==> config.mk <==
export PLATFORM = asap7
export DESIGN_NAME = alu_seq
export DESIGN_NICKNAME = d
export VERILOG_FILES = /design/src/rtl/alu_pkg.sv /design/src/rtl/alu_seq_divider.sv /design/src/rtl/alu_seq.sv
export SDC_FILE = /design/constraint.sdc
export NUM_CORES = 2
export LEC_CHECK = 0
export BUFFER_PORTS_ARGS = -buffer_cell BUFx2_ASAP7_75t_R
export CORE_ASPECT_RATIO = 1.25
export CORE_MARGIN = 1.2
export CORE_UTILIZATION = 35
export CORNER = TC
export CTS_BUF_LIST = BUFx8_ASAP7_75t_R
export CTS_CLUSTER_DIAMETER = 50
export DETAILED_ROUTE_END_ITERATION = 10
export GPL_TIMING_DRIVEN = 0
export PLACE_DENSITY_LB_ADDON = 0.08
export SLEW_MARGIN = 10
export SYNTH_ARGS = -nofsm -noshare
export SYNTH_HDL_FRONTEND = slang
export SYNTH_HIERARCHICAL = 1
export SYNTH_MINIMUM_KEEP_SIZE = 0
export SYNTH_SLANG_ARGS = --single-unit
==> constraint.sdc <==
# times in ps, capacitances in fF
create_clock -name clk -period 2700 [get_ports clk]
set_input_delay 270 -clock clk [delete_from_list [all_inputs] [get_ports clk]]
set_output_delay 270 -clock clk [all_outputs]
set_load 1 [all_outputs]
==> src/rtl/alu_pkg.sv <==
// Shared types for the sequential ALU: operation codes, flag bit positions
// and controller states.
package alu_pkg;

    typedef enum logic [3:0] {
        OP_SUM  = 4'd0,
        OP_SUB  = 4'd1,
        OP_MULT = 4'd2,
        OP_DIV  = 4'd3,
        OP_MOD  = 4'd4,
        OP_AND  = 4'd5,
        OP_OR   = 4'd6,
        OP_XOR  = 4'd7,
        OP_SHL  = 4'd8,
        OP_SHR  = 4'd9
    } alu_op_e;

    localparam int FLAG_V = 0;
    localparam int FLAG_C = 1;
    localparam int FLAG_Z = 2;
    localparam int FLAG_N = 3;

    typedef enum logic [1:0] {
        IDLE,
        CALC,
        DONE
    } alu_state_e;

endpackage

==> src/rtl/alu_seq_divider.sv <==
// Iterative restoring unsigned divider. quotient/remainder present the result
// of the step being taken this cycle, so they are final while done is high.
module divider_iter #(
    parameter int N                  = 32,
    parameter int DIV_BITS_PER_CYCLE = 1
) (
    input  logic         clk,
    input  logic         rst,
    input  logic         load,
    input  logic [N-1:0] dividend,
    input  logic [N-1:0] divisor,
    output logic [N-1:0] quotient,
    output logic [N-1:0] remainder,
    output logic         done
);
    localparam int ITERS = N / DIV_BITS_PER_CYCLE;
    localparam int CW    = $clog2(ITERS + 1);

    logic [N-1:0]  rem_q, quo_q, dsr_q;
    logic [CW-1:0] cnt_q;
    logic [N-1:0]  rem_d, quo_d;
    logic [N:0]    trial;

    // Dividend bits shift out of quo_q's top while quotient bits enter at bit 0.
    always_comb begin
        rem_d = rem_q;
        quo_d = quo_q;
        trial = '0;
        for (int j = 0; j < DIV_BITS_PER_CYCLE; j++) begin
            trial = {rem_d, quo_d[N-1]};
            quo_d = {quo_d[N-2:0], 1'b0};
            if (trial >= {1'b0, dsr_q}) begin
                trial    = trial - {1'b0, dsr_q};
                quo_d[0] = 1'b1;
            end
            rem_d = trial[N-1:0];
        end
    end

    always_ff @(posedge clk) begin
        if (rst) begin
            rem_q <= '0;
            quo_q <= '0;
            dsr_q <= '0;
            cnt_q <= '0;
        end else if (load) begin
            rem_q <= '0;
            quo_q <= dividend;
            dsr_q <= divisor;
            cnt_q <= CW'(ITERS);
        end else if (cnt_q != '0) begin
            rem_q <= rem_d;
            quo_q <= quo_d;
            cnt_q <= cnt_q - CW'(1);
        end
    end

    assign quotient  = quo_d;
    assign remainder = rem_d;
    assign done      = (cnt_q == CW'(1));

endmodule

==> src/rtl/alu_seq.sv <==
// Multi-cycle ALU with valid/ready on both sides. Single-cycle ops are
// resolved at acceptance; div/mod with a nonzero divisor iterate in divider_iter.
module alu_seq
    import alu_pkg::*;
#(
    parameter int N                  = 32,
    parameter int DIV_BITS_PER_CYCLE = 1
) (
    input  logic         clk,
    input  logic         rst,
    input  logic         in_valid,
    output logic         in_ready,
    input  logic [N-1:0] A,
    input  logic [N-1:0] B,
    input  logic [3:0]   func,
    output logic         out_valid,
    input  logic         out_ready,
    output logic [N-1:0] Y,
    output logic [3:0]   flags
);
    alu_state_e   state_q, state_d;
    alu_op_e      op_q;
    logic [N-1:0] y_q;
    logic [3:0]   flags_q;

    logic           accept, div_start, div_done, is_div;
    logic [N-1:0]   quo, rem, res_c, div_res;
    logic [N:0]     sum_w, sub_w;
    logic [2*N-1:0] prod_w;
    logic           v_c, c_c, dz_c;
    logic [3:0]     flg_c;

    assign sum_w  = {1'b0, A} + {1'b0, B};
    assign sub_w  = {1'b0, A} - {1'b0, B};
    assign prod_w = {{N{1'b0}}, A} * {{N{1'b0}}, B};
    assign is_div = (func == OP_DIV) || (func == OP_MOD);

    always_comb begin
        res_c = '0;
        v_c   = 1'b0;
        c_c   = 1'b0;
        dz_c  = 1'b0;
        case (alu_op_e'(func))
            OP_SUM: begin
                res_c = sum_w[N-1:0];
                c_c   = sum_w[N];
                v_c   = (A[N-1] == B[N-1]) && (sum_w[N-1] != A[N-1]);
            end
            OP_SUB: begin
                res_c = sub_w[N-1:0];
                c_c   = ~sub_w[N];
                v_c   = (A[N-1] != B[N-1]) && (sub_w[N-1] != A[N-1]);
            end
            OP_MULT: begin
                res_c = prod_w[N-1:0];
                v_c   = |prod_w[2*N-1:N];
            end
            // Only reach the result register when B is zero.
            OP_DIV: begin res_c = '1; dz_c = 1'b1; end
            OP_MOD: begin res_c = A;  dz_c = 1'b1; end
            OP_AND: res_c = A & B;
            OP_OR:  res_c = A | B;
            OP_XOR: res_c = A ^ B;
            OP_SHL: res_c = (B < N'(N)) ? (A << B) : '0;
            OP_SHR: res_c = (B < N'(N)) ? (A >> B) : '0;
            default: res_c = '0;
        endcase
    end

    always_comb begin
        flg_c = '0;
        if (dz_c) begin
            flg_c[FLAG_V] = 1'b1;
        end else begin
            flg_c[FLAG_V] = v_c;
            flg_c[FLAG_C] = c_c;
            flg_c[FLAG_Z] = (res_c == '0);
            flg_c[FLAG_N] = res_c[N-1];
        end
    end

    always_comb begin
        state_d   = state_q;
        in_ready  = 1'b0;
        accept    = 1'b0;
        div_start = 1'b0;
        case (state_q)
            IDLE: begin
                in_ready = 1'b1;
                if (in_valid) begin
                    accept = 1'b1;
                    if (is_div && (B != '0)) begin
                        div_start = 1'b1;
                        state_d   = CALC;
                    end else begin
                        state_d = DONE;
                    end
                end
            end
            CALC: if (div_done) state_d = DONE;
            DONE: if (out_ready) state_d = IDLE;
            default: state_d = IDLE;
        endcase
    end

    always_ff @(posedge clk) begin
        if (rst) state_q <= IDLE;
        else     state_q <= state_d;
    end

    assign div_res = (op_q == OP_DIV) ? quo : rem;

    always_ff @(posedge clk) begin
        if (rst) begin
            op_q    <= OP_SUM;
            y_q     <= '0;
            flags_q <= '0;
        end else if (accept) begin
            op_q <= alu_op_e'(func);
            if (!div_start) begin
                y_q     <= res_c;
                flags_q <= flg_c;
            end
        end else if (state_q == CALC && div_done) begin
            y_q     <= div_res;
            flags_q <= {div_res[N-1], (div_res == '0), 2'b00};
        end
    end

    divider_iter #(.N(N), .DIV_BITS_PER_CYCLE(DIV_BITS_PER_CYCLE)) u_div (
        .clk       (clk),
        .rst       (rst),
        .load      (div_start),
        .dividend  (A),
        .divisor   (B),
        .quotient  (quo),
        .remainder (rem),
        .done      (div_done)
    );

    assign out_valid = (state_q == DONE);
    assign Y         = y_q;
    assign flags     = flags_q;

endmodule

# After elaboration in Yosys (flattened, before gate mapping)
# Cells that the tools add are included.
[totals] regBits=144 wordCells=93
[classes] n_lt_le_gt_ge=2 n_bitwise=4 shift=2 addsub=4 eq_ne=21 multipliers=1 reduce_logical=18 mux=32
[op_table] cell="$pmux W32 S10" n=1
[op_table] cell="$mux W32" n=9
[op_table] cell="$logic_not A32 Y1" n=2
[op_table] cell="$mul A32 B32 Y64" n=1
[op_table] cell="$add A32 B32 Y33" n=1
[op_table] cell="$ge A33 B32 Y1" n=1
[op_table] cell="$sub A32 B32 Y33" n=1
[op_table] cell="$and A32 B32 Y32" n=1
[op_table] cell="$lt A32 B6 Y1 const B" n=1
[op_table] cell="$or A32 B32 Y32" n=1
[op_table] cell="$reduce_bool A32 Y1" n=1
[op_table] cell="$reduce_or A32 Y1" n=1
[op_table] cell="$shl A32 B32 Y32" n=1
[op_table] cell="$shr A32 B32 Y32" n=1
[op_table] cell="$sub A32 B32 Y32" n=1
[op_table] cell="$xor A32 B32 Y32" n=1
[op_table] cell="$eq A4 B3 Y1 const B" n=4
[op_table] cell="$eq A4 B2 Y1 const B" n=3
[op_table] cell="$mux W4" n=3
[op_table] cell="$mux W6" n=2
[op_table] cell="$mux W1" n=9
[op_table] cell="$eq A4 B4 Y1 const B" n=2
[op_table] cell="$mux W2" n=4
[op_table] cell="$eq A6 B1 Y1 const B" n=1
[op_table] cell="22 further kinds" n=31

# Logic depth before layout (Yosys ltp)
[depth] word_depth=8 depth_mapped=42 mapped_depth_nobuf=32

# Cells and area by module
# The synthesis kept the hierarchy.
[modules_own_cells] mod="alu_seq" seq_area_each_um2=12.247 cells_per_inst=6580 area_per_inst_um2=666.131 n_inst=1
[modules_own_cells] mod="divider_iter" seq_area_each_um2=29.743 cells_per_inst=1018 area_per_inst_um2=122.472 n_inst=1

# Least setup slack after synthesis
# OpenSTA, ideal clock, no wires.
[synth_path] kind="input port to flip-flop" startpoint="input port B[3]" endpoint="register flags_q[0], in the netlist flags[0]" path_buffers=10 required_ps=2691.4 arrival_time_ps=1558.0 cell_stages=39 setup_ps=8.6 slack_ps=1133.4 cell_sequence="BUFx2 BUFx2 BUFx2 BUFx2 BUFx2 BUFx2 BUFx2 BUFx2 BUFx2 NAND2x1 FAx1 FAx1 XOR2x2 FAx1 INVx1 FAx1 INVx1 FAx1 (+3 left out) FAx1 OR2x2 MAJx2 MAJx2 AO21x1 OA211x2 BUFx2 AND3x1 AO221x1 OR5x1 INVx1 AND4x1 AND4x1 AND5x1 AND5x1 AND5x1 AO31x2 AOI211x1"
[synth_via] elab_chain_cells=7 elab_cells_between_ends=19
[synth_lines] element="start: declaration" line_no="alu_seq.sv:14" text="input logic [N-1:0] B,"
[synth_lines] element="branches (longest 7 deep; another with $mul A32 B32 Y64)"
[synth_lines] element="end signal: assignment" line_no="alu_seq.sv:122" text="flags_q <= flg_c;"
[synth_lines] element="end signal: assignment" line_no="alu_seq.sv:126" text="flags_q <= {div_res[N-1], (div_res == '0), 2'b00};"
[synth_lines] element="end: declaration" line_no="alu_seq.sv:24" text="logic [3:0] flags_q;"
# Several ways; the timed one is not identified. The select of a mux whose other input is x is not followed.
# A chain may end at the register's enable or synchronous reset.

# Worst setup path in the final report
# Same ends and word-level chain as after synthesis.

==> flow_summary.ini <==
[setup_path]
worstPathMaxFanout = 10
cp-endpoint = flags[0]
crit_cells = 41
r2r_slack_ps = 1977
r2r-end = flags[2]
crit_path_max_incr_delay_ps = 93
endpoint_kind = flip-flop
worstPathBufferInverterCount = 18
path_class = in -> reg
cpMostUsedCell = BUFx2
arrival_ps = 1848
start_kind = primary input
cp.required_ps = 2759
startpoint = B[3]
ff2ff_path_depth = 18
crit_path_top_delay_cell = FAx1
crit_family = buffers and inverters
worst_r2r_startpoint = u_div/dsr_q[13]

[synth]
syn_avg_cell_area_um2 = 0.1038
synthArstFlopShare_pct = 0
syn-cell-area_um2 = 788.6
netlist.area_leader.share_pct = 22.67
yosys.area.top_type = FAx1
synth_ff_type = DFFHQNx1
yosys-top-cells-area = FAx1 (23%), AND2x2 (13%), INVx1 (10%)
ys_ff_latch = 144
yosys_warnings = 33
synth_cell_type_count = 53
netlist_instances = 7598
yosysSeqAreaShare_pct = 5.325
synth_nets = 8546

[status]
status = complete, no violations

[final_layout]
seq_area_um2 = 41.99
drive_gt1_share_pct = 41.02
final_nets = 8671
multi_input_area_um2 = 628.6
fill_cells = 12450
antenna_cells = 0
area_delta_synth_final_pct = 3.491
finalNonFillerCells = 8227

[clock_tree]
cts_sinks = 144
clock_path_buffers = 2
cts_root_buf = BUFx8
cts_tree = done
ctsHtreeMaxLevel = 4
postCtsHoldBufs = 0
numCtsBuffers = 17
clock_latency_ps = 72
clk_pin_slew_ps = 20
cts_resized = 0
cts_setup_buffers = 0

[sta]
tightest_slew_ps = 175.5
min_period_ps = 1790
tns_ps = 0
relSlewSlack_pct = 45.16
finClkSkew_ps = 8.205
setup_viol = 0
max_freq_mhz = 558.8
hold_viol = 0
maxSlewViolCount = 0
rsz0062_at_grt = false
period_share_pct = 66.28

[drt]
routed_wl_um = 33430
ant_nets = 0
drt-initial-drc-count = 1722
vias_per_cell = 8.279
drtPass1Iterations = 4
drt_drc_violations_left = 0
route.vias.total = 68120
wl_per_cell_um = 4.064

[grt]
grt_max_degree = 17
grt_pass1_wl_um = 44930
overflow = 0
first_global_vias = 60140
grt_usage_pct = 15.69

[worst_hold_path]
hold_path.class = reg -> reg

[floorplanning]
ios = 110
die_x_um = 44.86
coreArea_um2 = 2243
rows = 196
die_area_um2 = 2488
dieHeight_um = 55.47
initial_core_util_pct = 35.15

[place]
globalplace.congestion = 0.6710
port_buffers = 106
dp_hpwl_um = 28290
dp.cells = 8195

[flow_run]
drv_cap = 0
[sequential cells by signal, summed over array words and instances, names as in the netlist]
| signal | cells |
|---|---|
| u_div/cnt_q | 6 |
| op_q | 4 |
| u_div/quo_q | 32 |
| u_div/rem_q | 32 |
| flags | 4 |
| u_div/dsr_q | 32 |
| state_q | 2 |
| Y | 32 |
[per-layer routing]
layer | vias to the layer above | GRT usage (%) | wire length [um]
M7 | - | 0.2995 | 74
M6 | 11 | 0.04688 | 15
M5 | 16 | 4.397 | 1556
M4 | 669 | 3.490 | 2855
M3 | 4533 | 35.79 | 17930
M2 | 41080 | 31.65 | 11000
M1 | 21810 | - | -
[worst min path at each step]
stage                        start       end  slack (ps)  cells past startpoint
after floorplan              Y[31]     Y[31]          51                      1
after global placement        Y[8]      Y[8]          58                      1
after detailed placement     Y[11]     Y[11]          58                      1
after CTS                 flags[3]  flags[3]          58                      1
after global routing      flags[3]  flags[3]          59                      1
final                         Y[3]      Y[3]          58                      1
[placed cells by master, fill, tap and decap left out, types with 11 or more instances in the layout]
cell type,instances
OAI21x1,66
MAJx2,124
OR2x2,142
OR4x1,70
AND5x1,35
AO22x1,25
BUFx2,601
NAND3x1,14
OR5x1,35
AND3x1,184
AND4x1,51
AOI21x1,68
AOI211x1,38
NAND2x1,362
DFFHQNx1,144
NOR2x1,165
AO32x1,42
OR3x1,138
XNOR2x2,306
NOR3x1,13
OAI22x1,11
AND2x2,1205
BUFx8,18
AO221x1,40
XOR2x2,171
OA21x2,190
INVx1,1818
BUFx3,12
OA31x2,13
FAx1,876
OA22x2,14
AO21x1,349
OA211x2,299
[cell usage after synthesis (40+ instances only)]
master    count
INVx1      1818
AND2x2     1205
FAx1        876
BUFx2       495
NAND2x1     362
AO21x1      349
XNOR2x2     306
OA211x2     299
OA21x2      190
AND3x1      184
XOR2x2      171
NOR2x1      165
DFFHQNx1    144
OR2x2       142
OR3x1       138
MAJx2       124
OR4x1        70
AOI21x1      68
OAI21x1      66
AND4x1       51
AO32x1       42
AO221x1      40
[logic make-up (layout without fill, tap and decap cells)]
family | count (synthesis) | count (layout) | synth area share, %
xor gates and xnor gates | 478 | 478 | 9.723
and+or+nand+nor | 2427 | 2427 | 27.69
adders and majority gates | 1000 | 1000 | 24.74
DFF | 144 | 144 | 5.325
buffers and inverters | 2333 | 2471 | 14.96
AOI/OAI and AO/OA | 1216 | 1216 | 17.56
[final cells by class]
class | instances | share of cell area, %
timing repair buffer | 106 | 0.9468
clock buffer | 18 | 0.3859
tap | 491 | 1.754
buffer | 514 | 4.700
clock inverter | 14 | 0.2858
multi-input combinational | 5121 | 77.03
sequential | 144 | 5.145
inverter | 1819 | 9.756
[stage by stage]
stage | util [%] | hold WS, ps | cell area (um2) | setup WS, ps
after floorplan | - | 50.55 | 788.6 | 1133
after global placement | 36.14 | 58.30 | 810.6 | 840.3
after detailed placement | 36.14 | 58.37 | 810.6 | 847.9
after CTS | 36.38 | 58.37 | 816.1 | 917.2
after global routing | 36.38 | 59.31 | 816.1 | 858.8
final | 36.38 | 58.49 | 816.1 | 910.4
Power is left out: the tool's default activity adds up to more than one toggle a clock period on the data nets, which glitch-free logic cannot reach.
